### config.mk
export PLATFORM = asap7
export DESIGN_NAME = hazard_control_unit_flat
export DESIGN_NICKNAME = d
export VERILOG_FILES = /design/src/rtl/pipeline_pkg.sv /design/src/rtl/hazard_control_unit_if.sv /design/src/rtl/sat_counter.sv /design/src/rtl/hazard_control_unit.sv /design/src/flat_wrapper.sv
export SDC_FILE = /design/constraint.sdc
export NUM_CORES = 1
export LEC_CHECK = 0
export ABC_AREA = 1
export BUFFER_PORTS_ARGS = -buffer_cell BUFx2_ASAP7_75t_R
export CORE_UTILIZATION = 40
export CORNER = TC
export CTS_CLUSTER_DIAMETER = 10
export DETAILED_ROUTE_END_ITERATION = 16
export PLACE_DENSITY = 0.67
export SLEW_MARGIN = 10
export SYNTH_ARGS = -nofsm -noshare
export SYNTH_HDL_FRONTEND = slang
export SYNTH_SLANG_ARGS = --single-unit
### constraint.sdc
# times in ps, capacitances in fF
create_clock -name clk -period 280 [get_ports clk]
set_input_delay 56 -clock clk [delete_from_list [all_inputs] [get_ports clk]]
set_output_delay 56 -clock clk [all_outputs]
set_load 2 [all_outputs]
### src/rtl/pipeline_pkg.sv
// Shared pipeline definitions: hazard-controller FSM states, register-address width
// and the NOP instruction that IF/ID loads on a flush.
package pipeline_pkg;

    localparam int unsigned REG_ADDR_W = 5;

    // addi x0, x0, 0
    localparam logic [31:0] NOP_INSTR = 32'h0000_0013;

    typedef enum logic [1:0] {
        StStart,
        StRun,
        StMemWait
    } hcu_state_e;

endpackage

### src/rtl/hazard_control_unit_if.sv
// Hazard controller bus.
//   master: pipeline side, drives ID/EX/MEM status and observes the stall/flush controls.
//   slave : hazard_control_unit, consumes status and produces controls and counters.
interface hazard_control_unit_if #(
    parameter int unsigned COUNT_W = 32
);
    import pipeline_pkg::*;

    logic [REG_ADDR_W-1:0] rs1_if_id;
    logic [REG_ADDR_W-1:0] rs2_if_id;
    logic                  uses_rs1_id;
    logic                  uses_rs2_id;
    logic [REG_ADDR_W-1:0] rd_id_ex;
    logic                  mem_read_id_ex;
    logic                  branch_taken_ex;
    logic                  dmem_req;
    logic                  dmem_ready;

    logic                  pc_write;
    logic                  if_id_write;
    logic                  if_id_flush;
    logic                  id_ex_flush;
    logic                  pipe_hold;
    logic                  mem_timeout;
    logic [COUNT_W-1:0]    stall_count;
    logic [COUNT_W-1:0]    flush_count;

    modport master (
        output rs1_if_id, rs2_if_id, uses_rs1_id, uses_rs2_id, rd_id_ex, mem_read_id_ex,
        output branch_taken_ex, dmem_req, dmem_ready,
        input  pc_write, if_id_write, if_id_flush, id_ex_flush, pipe_hold, mem_timeout,
        input  stall_count, flush_count
    );

    modport slave (
        input  rs1_if_id, rs2_if_id, uses_rs1_id, uses_rs2_id, rd_id_ex, mem_read_id_ex,
        input  branch_taken_ex, dmem_req, dmem_ready,
        output pc_write, if_id_write, if_id_flush, id_ex_flush, pipe_hold, mem_timeout,
        output stall_count, flush_count
    );

endinterface

### src/rtl/sat_counter.sv
// Saturating up-counter with synchronous clear (clear wins over increment).
//   clk, rst_n : clock, asynchronous active-low reset
//   inc        : add one unless already all-ones
//   clr        : load zero
//   count      : current value
module sat_counter #(
    parameter int unsigned WIDTH = 8
) (
    input  logic             clk,
    input  logic             rst_n,
    input  logic             inc,
    input  logic             clr,
    output logic [WIDTH-1:0] count
);

    logic [WIDTH-1:0] count_q, count_d;

    always_comb begin
        count_d = count_q;
        if (clr) begin
            count_d = '0;
        end else if (inc && (count_q != {WIDTH{1'b1}})) begin
            count_d = count_q + 1'b1;
        end
    end

    always_ff @(posedge clk or negedge rst_n) begin
        if (!rst_n) begin
            count_q <= '0;
        end else begin
            count_q <= count_d;
        end
    end

    assign count = count_q;

endmodule

### src/rtl/hazard_control_unit.sv
// Central stall/flush controller beside ID: load-use interlock, taken-branch flush from EX,
// data-memory wait freeze and the one-cycle post-reset purge. Keeps saturating stall/flush
// counters and a sticky memory-timeout flag.
//   clk, rst_n : pipeline clock, asynchronous active-low reset
//   hcu        : slave side of hazard_control_unit_if (status in, controls/counters out)
// Control outputs are combinational from inputs and current state.
module hazard_control_unit
    import pipeline_pkg::*;
#(
    parameter int unsigned COUNT_W        = 32,
    parameter int unsigned WAIT_W         = 8,
    parameter int unsigned TIMEOUT_CYCLES = 255
) (
    input  logic                  clk,
    input  logic                  rst_n,
    hazard_control_unit_if.slave  hcu
);

    hcu_state_e state_q, state_d;

    logic freeze;
    logic load_use;
    logic pc_write, if_id_write, if_id_flush, id_ex_flush, pipe_hold;
    logic stall_inc, flush_inc;
    logic wait_clr, wait_inc;
    logic [WAIT_W-1:0] wait_cnt;
    logic mem_timeout_q, mem_timeout_d;
    logic [COUNT_W-1:0] stall_count, flush_count;

    // A miss in RUN freezes immediately; in MEM_WAIT the freeze holds until ready,
    // regardless of dmem_req.
    assign freeze = ((state_q == StRun) && hcu.dmem_req && !hcu.dmem_ready) ||
                    ((state_q == StMemWait) && !hcu.dmem_ready);

    // x0 is never a real dependency.
    assign load_use = hcu.mem_read_id_ex && (hcu.rd_id_ex != '0) &&
                      ((hcu.uses_rs1_id && (hcu.rd_id_ex == hcu.rs1_if_id)) ||
                       (hcu.uses_rs2_id && (hcu.rd_id_ex == hcu.rs2_if_id)));

    always_comb begin
        pc_write    = 1'b1;
        if_id_write = 1'b1;
        if_id_flush = 1'b0;
        id_ex_flush = 1'b0;
        pipe_hold   = 1'b0;
        stall_inc   = 1'b0;
        flush_inc   = 1'b0;
        if (state_q == StStart) begin
            pc_write    = 1'b0;
            if_id_write = 1'b0;
            if_id_flush = 1'b1;
            id_ex_flush = 1'b1;
        end else if (freeze) begin
            // EX is held, so a pending branch is acted on once the freeze releases.
            pc_write    = 1'b0;
            if_id_write = 1'b0;
            pipe_hold   = 1'b1;
            stall_inc   = 1'b1;
        end else if (hcu.branch_taken_ex) begin
            // The load-use victim in ID is on the wrong path and is flushed anyway.
            if_id_flush = 1'b1;
            id_ex_flush = 1'b1;
            flush_inc   = 1'b1;
        end else if (load_use) begin
            pc_write    = 1'b0;
            if_id_write = 1'b0;
            id_ex_flush = 1'b1;
            stall_inc   = 1'b1;
        end
    end

    always_comb begin
        state_d = state_q;
        unique case (state_q)
            StStart:   state_d = StRun;
            StRun:     if (hcu.dmem_req && !hcu.dmem_ready) state_d = StMemWait;
            StMemWait: if (hcu.dmem_ready) state_d = StRun;
            default:   state_d = StStart;
        endcase
    end

    assign wait_clr = (state_q == StRun) && (state_d == StMemWait);
    assign wait_inc = (state_q == StMemWait);

    assign mem_timeout_d = mem_timeout_q ||
                           ((state_q == StMemWait) && (wait_cnt == WAIT_W'(TIMEOUT_CYCLES)));

    always_ff @(posedge clk or negedge rst_n) begin
        if (!rst_n) begin
            state_q       <= StStart;
            mem_timeout_q <= 1'b0;
        end else begin
            state_q       <= state_d;
            mem_timeout_q <= mem_timeout_d;
        end
    end

    sat_counter #(.WIDTH(WAIT_W)) u_wait_cnt (
        .clk   (clk),
        .rst_n (rst_n),
        .inc   (wait_inc),
        .clr   (wait_clr),
        .count (wait_cnt)
    );

    sat_counter #(.WIDTH(COUNT_W)) u_stall_cnt (
        .clk   (clk),
        .rst_n (rst_n),
        .inc   (stall_inc),
        .clr   (1'b0),
        .count (stall_count)
    );

    sat_counter #(.WIDTH(COUNT_W)) u_flush_cnt (
        .clk   (clk),
        .rst_n (rst_n),
        .inc   (flush_inc),
        .clr   (1'b0),
        .count (flush_count)
    );

    assign hcu.pc_write    = pc_write;
    assign hcu.if_id_write = if_id_write;
    assign hcu.if_id_flush = if_id_flush;
    assign hcu.id_ex_flush = id_ex_flush;
    assign hcu.pipe_hold   = pipe_hold;
    assign hcu.mem_timeout = mem_timeout_q;
    assign hcu.stall_count = stall_count;
    assign hcu.flush_count = flush_count;

endmodule

### src/flat_wrapper.sv
// flat-port wrapper written by rule: the top's interface ports become plain ports
module hazard_control_unit_flat import pipeline_pkg::*;
#(
    parameter int unsigned COUNT_W        = 32,
    parameter int unsigned WAIT_W         = 8,
    parameter int unsigned TIMEOUT_CYCLES = 255
)
  (clk, rst_n, hcu_rs1_if_id, hcu_rs2_if_id, hcu_uses_rs1_id, hcu_uses_rs2_id, hcu_rd_id_ex, hcu_mem_read_id_ex, hcu_branch_taken_ex, hcu_dmem_req, hcu_dmem_ready, hcu_pc_write, hcu_if_id_write, hcu_if_id_flush, hcu_id_ex_flush, hcu_pipe_hold, hcu_mem_timeout, hcu_stall_count, hcu_flush_count);
  hazard_control_unit_if #(.COUNT_W(COUNT_W)) hcu_i ();
  input  logic clk;
  input  logic rst_n;
  input wire logic [$bits(hcu_i.rs1_if_id)-1:0] hcu_rs1_if_id;
  input wire logic [$bits(hcu_i.rs2_if_id)-1:0] hcu_rs2_if_id;
  input wire logic [$bits(hcu_i.uses_rs1_id)-1:0] hcu_uses_rs1_id;
  input wire logic [$bits(hcu_i.uses_rs2_id)-1:0] hcu_uses_rs2_id;
  input wire logic [$bits(hcu_i.rd_id_ex)-1:0] hcu_rd_id_ex;
  input wire logic [$bits(hcu_i.mem_read_id_ex)-1:0] hcu_mem_read_id_ex;
  input wire logic [$bits(hcu_i.branch_taken_ex)-1:0] hcu_branch_taken_ex;
  input wire logic [$bits(hcu_i.dmem_req)-1:0] hcu_dmem_req;
  input wire logic [$bits(hcu_i.dmem_ready)-1:0] hcu_dmem_ready;
  output wire logic [$bits(hcu_i.pc_write)-1:0] hcu_pc_write;
  output wire logic [$bits(hcu_i.if_id_write)-1:0] hcu_if_id_write;
  output wire logic [$bits(hcu_i.if_id_flush)-1:0] hcu_if_id_flush;
  output wire logic [$bits(hcu_i.id_ex_flush)-1:0] hcu_id_ex_flush;
  output wire logic [$bits(hcu_i.pipe_hold)-1:0] hcu_pipe_hold;
  output wire logic [$bits(hcu_i.mem_timeout)-1:0] hcu_mem_timeout;
  output wire logic [$bits(hcu_i.stall_count)-1:0] hcu_stall_count;
  output wire logic [$bits(hcu_i.flush_count)-1:0] hcu_flush_count;
  assign hcu_i.rs1_if_id = hcu_rs1_if_id;
  assign hcu_i.rs2_if_id = hcu_rs2_if_id;
  assign hcu_i.uses_rs1_id = hcu_uses_rs1_id;
  assign hcu_i.uses_rs2_id = hcu_uses_rs2_id;
  assign hcu_i.rd_id_ex = hcu_rd_id_ex;
  assign hcu_i.mem_read_id_ex = hcu_mem_read_id_ex;
  assign hcu_i.branch_taken_ex = hcu_branch_taken_ex;
  assign hcu_i.dmem_req = hcu_dmem_req;
  assign hcu_i.dmem_ready = hcu_dmem_ready;
  assign hcu_pc_write = hcu_i.pc_write;
  assign hcu_if_id_write = hcu_i.if_id_write;
  assign hcu_if_id_flush = hcu_i.if_id_flush;
  assign hcu_id_ex_flush = hcu_i.id_ex_flush;
  assign hcu_pipe_hold = hcu_i.pipe_hold;
  assign hcu_mem_timeout = hcu_i.mem_timeout;
  assign hcu_stall_count = hcu_i.stall_count;
  assign hcu_flush_count = hcu_i.flush_count;
  hazard_control_unit #(.COUNT_W(COUNT_W), .WAIT_W(WAIT_W), .TIMEOUT_CYCLES(TIMEOUT_CYCLES)) u_core (.clk(clk), .rst_n(rst_n), .hcu(hcu_i));
endmodule
# == After elaboration in Yosys (flattened, before gate mapping) ==
# Cells that the tools add are included.
# totals
regBits,75
in_bits,23
elab_cells,59
# op_classes
add_sub_neg,3
eq_ne,9
mux,22
n_reduce_logical,20
# op_table
op,count
$add 32x1->32 const B,2
$ne 32x32->1 const B,2
$mux 1,17
$mux 8,2
$logic_and 1x1->1,13
$eq 5x5->1,2
$add 8x1->8 const B,1
$eq 8x8->1 const B,1
$ne 8x8->1 const B,1
$pmux 2 s3,1
$reduce_bool 5->1,1
$eq 2x2->1 const B,2
$mux 2,2
$logic_or 1x1->1,3
$eq 2x1->1 const B,1
$logic_not 2->1,1
$reduce_bool 2->1,1
$logic_not 1->1,1

# == Logic depth before layout (Yosys ltp) ==
# Gate-level depths: netlist (run 1).
# logic_depth
word_depth,9
depth_mapped,11

# == Modules after synthesis ==
# From an unflattened synthesis (run 1), not the netlist that was laid out.
# hier_totals
cells_unflattened,794
hier_area_um2,97.905
# modules_own_cells
module,instances,cells_per_inst,area_each_um2,seq_area_each_um2
sat_counter at u_core.u_flush_cnt ...,2,338,41.363,12.131
sat_counter at u_core.u_wait_cnt,1,63,8.500,3.033
hazard_control_unit,1,55,6.678,1.137

# == Least setup slack after synthesis (run 1) ==
# Ideal clock, no wire load.
# synth_path
path_kind,register to register
start,reg u_core.u_stall_cnt.count_q[0] (netlist: u_core.u_stall_cnt.count[0])
end,reg u_core.u_stall_cnt.count_q[31] (netlist: u_core.u_stall_cnt.count[31])
t_arrival_ps,295.4
setup_slack_ps,-39.4
stages_incl_launch_ff,10
n_path_buf,1
period_less_slack_ps,319.4
path_cell_list,DFFASRHQNx1 > NOR2x2 > NAND2x2 > NOR3x2 > NAND3x2 > NOR3x2 > INVx2 > NAND2x2 > BUFx12f > OAI21x1
# synth_between
elab_chain_len,2
word_cells_on_any_way,3
cone_classes,add/sub: 1; eq/ne: 1; reduce/logical: 1
# synth_lines
item,line_no,rtl
"start, declared",sat_counter.sv:16,"logic [WIDTH-1:0] count_q, count_d;"
"start signal, assigned",sat_counter.sv:31,count_q <= count_d;
"parallel branches: the longest is 2 deep, another holds $add 32x1->32",-,
# Several ways; the timed one is not identified.
# A chain may end at the register's enable or synchronous reset.

# == Worst setup path after layout (run 1) ==
# layout_path
start,reg u_core.state_q[1]
end,out hcu_pc_write
# layout_between
elab_chain_len,6
word_cells_on_any_way,9
cone_classes,eq/ne: 2; mux: 2; reduce/logical: 5
# layout_lines
item,line_no,rtl
"start, declared",hazard_control_unit.sv:19,"hcu_state_e state_q, state_d;"
"start signal, assigned",hazard_control_unit.sv:90,state_q <= StStart;
"start signal, assigned",hazard_control_unit.sv:93,state_q <= state_d;
$eq 2x1->1,hazard_control_unit.sv:32,assign freeze = ((state_q == StRun) && hcu.dmem_req && !hcu.dmem_ready) ||
$logic_and 1x1->1 (2 in a row),hazard_control_unit.sv:32,
$logic_or 1x1->1,hazard_control_unit.sv:32,
$mux 1,hazard_control_unit.sv:53,end else if (freeze) begin
$mux 1 (*),hazard_control_unit.sv:48,if (state_q == StStart) begin
"end, declared",flat_wrapper.sv:21,output wire logic [$bits(hcu_i.pc_write)-1:0] hcu_pc_write;
# Mark *: on every way between the ends. The rest lies on a longest branch, timed or not.

==> run summary, run 1 <==
Yosys reg bits -> 75
Synthesized-area fraction occupied by adder cells -> 0
Vias post-DR -> 5,917
Multi-input combinational cell area -> 45.4 um2
Worst EP arrival -> 283 ps
Die Wd -> 16.1 um
FMAX -> 2950 MHz
Drt wl/cell -> 1.60 um
Hold crit path type -> primary input to asynchronous set/reset pin
Clock Path Buffers -> 2
GRT Total Usage -> 0.0784
Crit path largest cell delay -> 72 ps
Mean Syn Cell Area -> 0.136 um2
Final min period -> 339 ps
Final setup fails -> 68
Drt via density -> 5.90
Largest net degree at the start of global routing -> 76
Initial Utilization -> 0.403
Synth area leaders -> DFFASRHQNx1, XOR2x2, OAI21x1, NOR2x1, INVx1
Compound-gate portion of the synthesized area -> 0.145
Layout area overhead -> 36.7%
Drc violations -> 0
Cell with the most instances after synthesis -> INVx1
P_leak -> 102 nW
Placed cells -> 958
Setup WS pre-CTS -> -31.1 ps
Sw power -> 0.378 mW
Number of global-route vias before repair -> 5,753
Critical Path RT -> 224 ps
DRT Pass-1 Iters -> 2
Crit path kind -> flip-flop to output pin
DR iter-0 viols -> 32
Clock power frac -> 0.230
Kind of start point of the critical path -> flip-flop
Worst-path clk slew -> 25 ps
Top-area cell type share of the netlist area -> 0.356
Port Buffers -> 92
Xor/xnor cell area share of the yosys netlist -> 0.117
Synth warnings -> 1
RSZ-0062 raised after global routing -> yes
CTS H-tree lvls -> 3
Final hold violation count -> 0
CP max-delay cell -> DFFASRHQNx1
Pins Over Slew Limit -> 0
Clock Root Buffer -> BUFx4
Core ar. -> 198 um2
Int Pwr -> 0.617 mW
Outcome -> finished with violations
Antenna cells -> 0
DP HPWL -> 1210 um
Peak supply drop -> 3490 uV
Synth cell types -> 29
CTS tree -> built
Critical path, cell by cell -> INVx1 -> AND3x4 -> NOR2x2 -> BUFx6f -> OA211x2 -> BUFx3
GP Congestion -> 0.561
Logic pwr share -> 0.466
Crit end category -> output pin
Final Instance Count excl. Fillers -> 1,003
Antenna Nets Post-Route -> 0
Switching share of power -> 0.380
Yosys top cell by area -> DFFASRHQNx1
Clock insertion delay at the later pin of the skew report -> 64 ps
Pwr per Cell Area -> 9120 nW/um2
Synth Flop Type -> DFFASRHQNx1
Final worst path period share -> 1.21
Reg power frac -> 0.304
Syn Inst Count -> 585
# rows -> 52
Simple-Gate Fraction of Synth Area -> 0.295
Synth cell count leaders -> INVx1, NOR2x1, DFFASRHQNx1
Proportion of layout cells with a drive suffix above 1 -> 0.422
FFs w/ async S/R, synth -> 1.00
Drt total wl -> 1600 um
Die H -> 16.1 um
CTS Buf Count -> 9
# IOs -> 93
CTS Hold Bufs -> 0
Register area share after synthesis -> 0.356
Max_cap viols -> 0
Clock skew -> 4.80 ps
GRT overflow -> 0
Clk sinks -> 75
Synth Cell Area -> 79.8 um2
Largest family of logic cells by synthesized area -> simple AND/OR/NAND/NOR gates
Global-route wire length before repair -> 2670 um
CP Max Fanout -> 4
Rel. slew slack -> 0.552
# fillers -> 1,051
Post-route setup slack -> -59.0 ps
Die area -> 260 um2
Final net count -> 918
Register area -> 28.4 um2
Violated checks -> setup timing
Worst slew pin tran -> 143 ps
==> cells in the final DEF (no fill, tap or decap), drive strengths merged <==
master	n
OR4	4
AND4	8
TIEHI	75
AO21	6
NAND2	47
NAND3	26
AND3	25
BUF	255
NOR2	80
OA211	1
OAI21	67
XOR2	57
AOI21	24
INV	111
XNOR2	1
NOR3	13
AND2	17
DFFASRHQN	75
OA21	3
OR3	4
==> power by group through the flow <==
stage	clock (mW)	sequential [mW]	combinational, mW
3_3_place_gp	0	0.310	0.421
6_report	0.229	0.302	0.463
5_1_grt	0.244	0.305	0.486
4_1_cts	0.233	0.303	0.462
2_1_floorplan	0	0.319	0.248
3_5_place_dp	0	0.309	0.424
==> registers in the layout, summed over array words and instances, names as in the netlist <==
register / flops
u_core.state_q: 2
u_core.u_stall_cnt.count: 32
u_core.hcu.mem_timeout: 1
u_core.u_wait_cnt.count: 8
u_core.u_flush_cnt.count: 32
==> worst max-delay path: cells and delay by family (launching register included) <==
family,cells,cell delay [ps]
AO/OA/AOI/OAI,1,41
flip-flops,1,72
buffers and inverters,3,65
AND/OR/NAND/NOR,2,41
==> worst paths after layout <==
kind                                                     startpoint  slack [ps]  cells past startpoint                                        to
setup / recovery                        u_core.state_q[1]$_DFF_PN0_         -59                      6                              hcu_pc_write
hold / removal                                                rst_n          15                      2  u_core.u_flush_cnt.count[15]$_DFFE_PN0P_
setup reg to reg                        u_core.state_q[0]$_DFF_PN0_         -51                     11  u_core.u_flush_cnt.count[26]$_DFFE_PN0P_
hold reg to reg            u_core.u_stall_cnt.count[31]$_DFFE_PN0P_          61                      1  u_core.u_stall_cnt.count[31]$_DFFE_PN0P_
max in group asynchronous                                     rst_n         218                      2   u_core.u_stall_cnt.count[9]$_DFFE_PN0P_
min in group clk                                       hcu_dmem_req          19                      3               u_core.state_q[0]$_DFF_PN0_
==> metal layers <==
layer,vias to the layer above,track usage,wire length [um],part of all wire
M1,2366,-,-,-
M2,3248,0.178,651,0.41
M3,255,0.157,769,0.48
M4,48,0.0276,134,0.084
M5,0,0.0209,45,0.028
M6,0,0,0,0
M7,-,0,0,0
==> logic make-up after synthesis <==
group                  after synthesis
flip-flops                          75
other                                1
XOR/XNOR                            58
AO/OA/AOI/OAI                      101
buffers and inverters              126
AND/OR/NAND/NOR                    224
==> final cells by class <==
| type | count | share of cell area |
|---|---|---|
| multi-input cells | 383 | 0.416 |
| flip-flops and latches | 75 | 0.261 |
| repair buffers | 240 | 0.202 |
| inverters | 111 | 0.0468 |
| tie cells | 75 | 0.0301 |
| well taps | 104 | 0.0278 |
| clock buffers | 15 | 0.0170 |
==> through the flow <==
step           hold WS, ps  utilization  power, mW  area, um2  TNS (ps)
2_1_floorplan         34.8            -      0.568       83.5     -1922
3_3_place_gp          63.0        0.517      0.731        102     -1236
3_5_place_dp          63.8        0.517      0.733        102     -1427
4_1_cts               15.9        0.548      0.998        108     -2594
5_1_grt               14.0        0.552       1.03        109     -3819
6_report              15.3        0.552      0.995        109     -2915
==> repair_timing <==
item	in CTS	in global routing
setup buffers	21	4
gates resized for setup	42	9
setup endpoints to repair	68	69
gates cloned	7	0
pin swaps	14	6
(Power assumes the default switching activity.)
==> inputs of run 2 (changes only) <==
--- a/config.mk
+++ b/config.mk
@@ -11,8 +11,10 @@
 export CORNER = TC
 export CTS_CLUSTER_DIAMETER = 10
 export DETAILED_ROUTE_END_ITERATION = 16
-export PLACE_DENSITY = 0.67
+export PLACE_DENSITY = 0.66
 export SLEW_MARGIN = 10
 export SYNTH_ARGS = -nofsm -noshare
 export SYNTH_HDL_FRONTEND = slang
+export SYNTH_HIERARCHICAL = 1
+export SYNTH_MINIMUM_KEEP_SIZE = 0
 export SYNTH_SLANG_ARGS = --single-unit
==> run 2 against run 1 <==
Compared with the run above:
- the run still ends with setup timing unresolved
- sequential power fell by 23%
- area after synthesis rose by 23%
- first-iteration DRC count rose to 3.6 times the previous value
- cell area rose by 15%
- critical path type unchanged
- synthesized cell count rose by 36%
- flip-flop and latch count did not move
- die area rose by 20%
- final cell count rose by 20%
- via count rose by 27%
- sequential share of layout area fell by 3.5 points
- largest cell class unchanged
- clock skew rose by 0.66 ps
- largest power group unchanged
- count of clock-buffer cells in the layout fell by 3
==> run summary, run 2 <==
Antenna cells -> 0 (unchanged)
DRT Pass-1 Iters -> 3 (was 2)
Worst-path clk slew -> 26 ps (was 25 ps)
Crit end category -> output pin (unchanged)
Final worst path period share -> 1.23 (was 1.21)
Register area -> 28.4 um2 (unchanged)
Register area share after synthesis -> 0.290 (was 0.356)
Top-area cell type share of the netlist area -> 0.290 (was 0.356)
Max_cap viols -> 0 (unchanged)
Worst EP arrival -> 289 ps (was 283 ps)
DR iter-0 viols -> 116 (was 32)
CTS Buf Count -> 9 (unchanged)
Synth Flop Type -> DFFASRHQNx1 (unchanged)
Crit path kind -> flip-flop to output pin (unchanged)
GRT overflow -> 0 (unchanged)
Worst slew pin tran -> 122 ps (was 143 ps)
Clock Root Buffer -> BUFx4 (unchanged)
Vias post-DR -> 7,510 (was 5,917)
Reg-to-reg endpoint -> u_core/u_stall_cnt/count[14]$_DFFE_PN0P_ (was u_core.u_flush_cnt.count[26]$_DFFE_PN0P_)
Drt total wl -> 2180 um (was 1600 um)
FMAX -> 2900 MHz (was 2950 MHz)
Final setup fails -> 69 (was 68)
CTS H-tree lvls -> 3 (unchanged)
Setup WS pre-CTS -> -47.7 ps (was -31.1 ps)
Core ar. -> 240 um2 (was 198 um2)
Synthesized-area fraction occupied by adder cells -> 0 (unchanged)
Flop2flop setup slack -> -49 ps (was -51 ps)
Global-route wire length before repair -> 3500 um (was 2670 um)
Final net count -> 1,110 (was 918)
Port Buffers -> 92 (unchanged)
# rows -> 57 (was 52)
Largest family of logic cells by synthesized area -> simple AND/OR/NAND/NOR gates (unchanged)
Die area -> 311 um2 (was 260 um2)
Multi-input combinational cell area -> 61.7 um2 (was 45.4 um2)
GRT Total Usage -> 0.0878 (was 0.0784)
Synth cell count leaders -> NAND2x1, NOR2x1, INVx1 (was INVx1, NOR2x1, DFFASRHQNx1)
RSZ-0062 raised after global routing -> yes (unchanged)
Die Wd -> 17.6 um (was 16.1 um)
Synth cell types -> 35 (was 29)
Syn Inst Count -> 794 (was 585)
Reg-to-Reg Start -> u_core/state_q[0]$_DFF_PN0_ (was u_core.state_q[0]$_DFF_PN0_)
Outcome -> finished with violations (unchanged)
Yosys top cell by area -> DFFASRHQNx1 (unchanged)
Clock skew -> 5.46 ps (was 4.80 ps)
GP Congestion -> 0.596 (was 0.561)
Reg2reg path depth -> 12 (was 11)
FFs w/ async S/R, synth -> 1.00 (unchanged)
Peak supply drop -> 2340 uV (was 3490 uV)
Layout area overhead -> 28.7% (was 36.7%)
Clock insertion delay at the later pin of the skew report -> 66 ps (was 64 ps)
Pwr per Cell Area -> 5690 nW/um2 (was 9120 nW/um2)
CTS tree -> built (unchanged)
Yosys reg bits -> 75 (unchanged)
P_leak -> 108 nW (was 102 nW)
Proportion of layout cells with a drive suffix above 1 -> 0.311 (was 0.422)
# IOs -> 93 (unchanged)
Final min period -> 345 ps (was 339 ps)
Drt via density -> 6.23 (was 5.90)
Compound-gate portion of the synthesized area -> 0.179 (was 0.145)
Most frequent cells in the layout -> NAND2x1, NOR2x1, BUFx3 (was BUFx3, INVx1, BUFx2)
DP Area -> 120 um2 (was 102 um2)
Synth area leaders -> DFFASRHQNx1, NAND2x1, OAI21x1, NOR2x1, NAND3x1 (was DFFASRHQNx1, XOR2x2, OAI21x1, NOR2x1, INVx1)
Largest net degree at the start of global routing -> 57 (was 76)
Synth warnings -> 36 (was 1)
Drt wl/cell -> 1.81 um (was 1.60 um)
Number of global-route vias before repair -> 7,242 (was 5,753)
Antenna Nets Post-Route -> 0 (unchanged)
Post-route setup slack -> -64.9 ps (was -59.0 ps)
Clk sinks -> 75 (unchanged)
Cell with the most instances after synthesis -> NAND2x1 (was INVx1)
Simple-Gate Fraction of Synth Area -> 0.416 (was 0.295)
Clock Path Buffers -> 2 (unchanged)
Rel. slew slack -> 0.619 (was 0.552)
Pins Over Slew Limit -> 0 (unchanged)
Xor/xnor cell area share of the yosys netlist -> 0.0313 (was 0.117)
Final instance area -> 126 um2 (was 109 um2)
Violated checks -> setup timing (unchanged)
Most common cell after layout, fill and taps aside -> NAND2x1 (was BUFx3)
Kind of start point of the critical path -> flip-flop (unchanged)
Synth Cell Area -> 97.9 um2 (was 79.8 um2)
Final hold violation count -> 0 (unchanged)
Die H -> 17.6 um (was 16.1 um)
DP HPWL -> 1700 um (was 1210 um)
Initial Utilization -> 0.408 (was 0.403)
Drc violations -> 0 (unchanged)
# fillers -> 1,322 (was 1,051)
Final Total Pwr -> 0.717 mW (was 0.995 mW)
Mean Syn Cell Area -> 0.123 um2 (was 0.136 um2)
CP Max Fanout -> 3 (was 4)
Critical Path RT -> 224 ps (about the same)
Hold crit path type -> primary input to asynchronous set/reset pin (unchanged)
-- run 2: per-stage QoR --
step                      hold slack, ps  TNS (ps)  cells  utilization
after global routing               0.956     -3658   1205        0.524
final                               4.11     -2813   1205        0.524
after CTS                           4.76     -2528   1202        0.524
after global placement              64.1     -2113   1169        0.501
after floorplan                     34.8     -2989    866            -
after detailed placement            64.2     -2295   1169        0.501
-- run 2: how the worst max path moves through the flow --
stage	from	end	slack (ps)
6_report	u_core/state_q[0]$_DFF_PN0_	hcu_id_ex_flush	-65
5_1_grt	u_core/state_q[0]$_DFF_PN0_	hcu_id_ex_flush	-78
4_1_cts	u_core/state_q[0]$_DFF_PN0_	hcu_id_ex_flush	-68
3_5_place_dp	hcu_rd_id_ex[0]	u_core/u_stall_cnt/count[27]$_DFFE_PN0P_	-48
3_3_place_gp	hcu_rd_id_ex[4]	u_core/u_stall_cnt/count[24]$_DFFE_PN0P_	-43
2_1_floorplan	u_core/state_q[0]$_DFF_PN0_	u_core/u_stall_cnt/count[5]$_DFFE_PN0P_	-63
-- run 2: metal layers --
layer  GRT usage  wire (um)
M6             0          0
M7             0          0
M3         0.172       1030
M4        0.0210        183
M2         0.214        900
M5        0.0231         62
-- run 2: worst max-delay path, cell delays in order, from the launching register on --
cell         delay, ps
DFFASRHQNx1         75
INVx3               13
AND4x2              35
AO21x2              24
INVx5               10
AOI21x1             14
BUFx3               22
OAI21x1             10
BUFx3               20
-- run 2: cell families (layout without fill, tap and decap cells) --
kind of cell / Yosys count / after routing
AOI/OAI and AO/OA: 151 / 151
xor gates and xnor gates: 19 / 19
buffers and inverters: 149 / 374
DFF: 75 / 75
other: 5 / 77
and+or+nand+nor: 395 / 395
-- run 2: layout make-up --
cell class,instances,share of cell area
multi-input cells,565,0.490
flip-flops and latches,75,0.226
repair buffers,237,0.173
inverters,122,0.0454
tie cells,77,0.0267
well taps,114,0.0264
clock buffers,12,0.0109
clock inverters,3,0.00208
-- run 2: where the power goes --
group	switching, mW	internal [mW]	total, mW	leakage [nW]
Combinational	0.153	0.120	0.273	94.4
Clock	0.118	0.0932	0.212	2.00
Sequential	0.0176	0.215	0.233	11.1
Total	0.289	0.428	0.717	108
-- run 2: repair_timing --
action | 4_1_cts | 5_1_grt
setup buffers | 12 | 4
hold buffers | 0 | 0
endpoints found under the hold margin | 0 | 0
endpoints found under the setup margin | 69 | 69
gates cloned | 6 | 1
resized for setup | 53 | 2
pin swaps | 17 | 4
==> inputs of run 3 (changes only) <==
--- a/config.mk
+++ b/config.mk
@@ -11,7 +11,9 @@
 export CORNER = TC
 export CTS_CLUSTER_DIAMETER = 10
 export DETAILED_ROUTE_END_ITERATION = 16
+export MAX_ROUTING_LAYER = M5
 export PLACE_DENSITY = 0.66
+export SETUP_SLACK_MARGIN = 30.0
 export SLEW_MARGIN = 10
 export SYNTH_ARGS = -nofsm -noshare
 export SYNTH_HDL_FRONTEND = slang
==> run 3 against run 2 <==
Compared with the run above:
- the flow still finishes with violations (setup timing)
- setup slack lost 4.0 ps
- final cell count grew 8.4%
- routed wire length grew 4.2%
- critical path type unchanged
- highest routed layer unchanged
==> run summary, run 3 (synthesized netlist as in run 2, its figures left out) <==
Wl on M2 -> 929 um (was 900 um)
Worst slew pin tran -> 111 ps (was 122 ps)
Worst-path clk slew -> 28 ps (was 26 ps)
Clock skew -> 6.12 ps (was 5.46 ps)
Clock insertion delay at the later pin of the skew report -> 67 ps (was 66 ps)
# rows -> 57 (unchanged)
Crit path kind -> flip-flop to output pin (unchanged)
M3 wire len -> 1120 um (was 1030 um)
Clock Path Buffers -> 2 (unchanged)
DR iter-0 viols -> 97 (was 116)
DP Area -> 120 um2 (about the same)
CP Launch Point -> u_core/state_q[0]$_DFF_PN0_ (unchanged)
GRT overflow -> 0 (unchanged)
Max_cap viols -> 0 (unchanged)
Final worst path period share -> 1.25 (was 1.23)
DP HPWL -> 1710 um (was 1700 um)
Die H -> 17.6 um (unchanged)
Violated checks -> setup timing (unchanged)
Clock Root Buffer -> BUFx4 (unchanged)
Setup crit end -> hcu_id_ex_flush (unchanged)
GRT Total Usage -> 0.118 (was 0.0878)
Peak supply drop -> 2160 uV (was 2340 uV)
Most frequent CP cell -> BUFx3 (unchanged)
Core ar. -> 240 um2 (unchanged)
CP Max Fanout -> 3 (unchanged)
Reg-to-Reg Start -> u_core/state_q[0]$_DFF_PN0_ (unchanged)
Critical Path RT -> 224 ps (about the same)
Die Wd -> 17.6 um (unchanged)
Reg2reg path depth -> 12 (unchanged)
Drt via density -> 6.06 (was 6.23)
Final min period -> 349 ps (was 345 ps)
FMAX -> 2870 MHz (was 2900 MHz)
CTS tree -> built (unchanged)
Initial Utilization -> 0.408 (unchanged)
Outcome -> finished with violations (unchanged)
CTS H-tree lvls -> 3 (unchanged)
Post-route setup slack -> -68.9 ps (was -64.9 ps)
RSZ-0062 raised after global routing -> yes (unchanged)
Crit path largest cell delay -> 77 ps (was 75 ps)
Antenna Nets Post-Route -> 0 (unchanged)
Final setup fails -> 69 (unchanged)
Reg-to-reg endpoint -> u_core/u_stall_cnt/count[14]$_DFFE_PN0P_ (unchanged)
CTS Buf Count -> 9 (unchanged)
Final hold violation count -> 0 (unchanged)
Clk sinks -> 75 (unchanged)
Flop2flop setup slack -> -55 ps (was -49 ps)
Port Buffers -> 92 (unchanged)
Drt wl/cell -> 1.74 um (was 1.81 um)
Layout area overhead -> 43.2% (was 28.7%)
# IOs -> 93 (unchanged)
Worst EP arrival -> 293 ps (was 289 ps)
Pins Over Slew Limit -> 0 (unchanged)
P_leak -> 144 nW (was 108 nW)
Kind of start point of the critical path -> flip-flop (unchanged)
Final instance area -> 140 um2 (was 126 um2)
Rel. slew slack -> 0.652 (was 0.619)
GP Congestion -> 0.662 (was 0.596)
Max layer used -> M5 (unchanged)
Pwr per Cell Area -> 5460 nW/um2 (was 5690 nW/um2)
Final net count -> 1,210 (was 1,110)
Fin Setup TNS -> -2997 ps (was -2813 ps)
DRT Pass-1 Iters -> 4 (was 3)
Proportion of layout cells with a drive suffix above 1 -> 0.419 (was 0.311)
Die area -> 311 um2 (unchanged)
Drc violations -> 0 (unchanged)
Most common cell after layout, fill and taps aside -> BUFx3 (was NAND2x1)
Most frequent cells in the layout -> BUFx3, NAND2x1, NOR2x1 (was NAND2x1, NOR2x1, BUFx3)
Largest net degree at the start of global routing -> 57 (unchanged)
Hold crit path type -> primary input to asynchronous set/reset pin (unchanged)
CP max-delay cell -> DFFASRHQNx1 (unchanged)
Number of global-route vias before repair -> 7,583 (was 7,242)
Antenna cells -> 0 (unchanged)
Critical path, cell by cell -> INVx3 -> AND4x2 -> AO21x2 -> INVx5 -> AOI21x1 -> BUFx3 -> OAI21x1 -> BUFx3 (unchanged)
Drt total wl -> 2270 um (was 2180 um)
WHS -> 4.73 ps (was 4.11 ps)
Vias post-DR -> 7,913 (was 7,510)
Crit end category -> output pin (unchanged)
Util after Layout -> 0.584 (was 0.524)
CTS Hold Bufs -> 0 (unchanged)
Global-route wire length before repair -> 3600 um (was 3500 um)
M4 WL -> 167 um (was 183 um)
run 3: changes by cell type in the layout (fill, tap and decap cells not counted), sizes merged:
cell / previous run / this run
INV: 125 / 126
BUF: 249 / 349
run 3: cell type report:
class	count	area, um2
fill	1293	100
tie	77	3.37
clock inverter	4	0.379
timing repair buffer	337	34.5
inverter	122	7.25
multi-input combinational	565	61.6
tap	114	3.32
clock buffer	12	1.40
sequential	75	28.4
run 3: worst min path at each step:
| stage | to | slack, ps | startpoint |
|---|---|---|---|
| 6_report | u_core/u_flush_cnt/count[2]$_DFFE_PN0P_ | 5 | rst_n |
| 5_1_grt | u_core/u_flush_cnt/count[4]$_DFFE_PN0P_ | 0.9 | rst_n |
| 4_1_cts | u_core/u_flush_cnt/count[3]$_DFFE_PN0P_ | 3 | rst_n |
| 3_5_place_dp | u_core/u_wait_cnt/count[7]$_DFFE_PN0P_ | 65 | u_core/u_wait_cnt/count[7]$_DFFE_PN0P_ |
| 3_3_place_gp | u_core/u_wait_cnt/count[7]$_DFFE_PN0P_ | 64 | u_core/u_wait_cnt/count[7]$_DFFE_PN0P_ |
| 2_1_floorplan | u_core/hcu.mem_timeout$_DFF_PN0_ | 35 | rst_n |
run 3: per-layer routing:
metal,global-route usage,vias to the layer above
M1,-,3193
M2,0.219,4330
M3,0.181,335
M4,0.0180,55
M5,0.0233,0
M6,-,0
M7,-,-
run 3: worst max-delay path: cells and delay by family, from the launching register on:
kind	cells	cell delay [ps]
flip-flops	1	77
buffers and inverters	4	65
AO/OA/AOI/OAI	3	49
AND/OR/NAND/NOR	1	35
run 3: per-stage QoR:
stage	worst slack (ps)	total power, mW	std cells
after floorplan	-63.2	0.409	866
after global placement	-43.2	0.478	1170
after global routing	-79.5	0.793	1306
final	-68.9	0.766	1306
after detailed placement	-51.4	0.479	1170
after CTS	-71.2	0.745	1266
run 3: what timing repair did:
| item | 4_1_cts | 5_1_grt |
|---|---|---|
| gates resized for setup | 192 | 82 |
| setup endpoints to repair | 130 | 133 |
| setup buffers | 76 | 40 |
| endpoints found under the hold margin | 0 | 0 |
| gates cloned | 4 | 0 |
| pin swaps | 14 | 6 |
run 3: power breakdown:
part	internal [mW]	switching, mW
combinational	0.147	0.161
clock	0.0993	0.126
sequential	0.215	0.0179
total	0.461	0.305
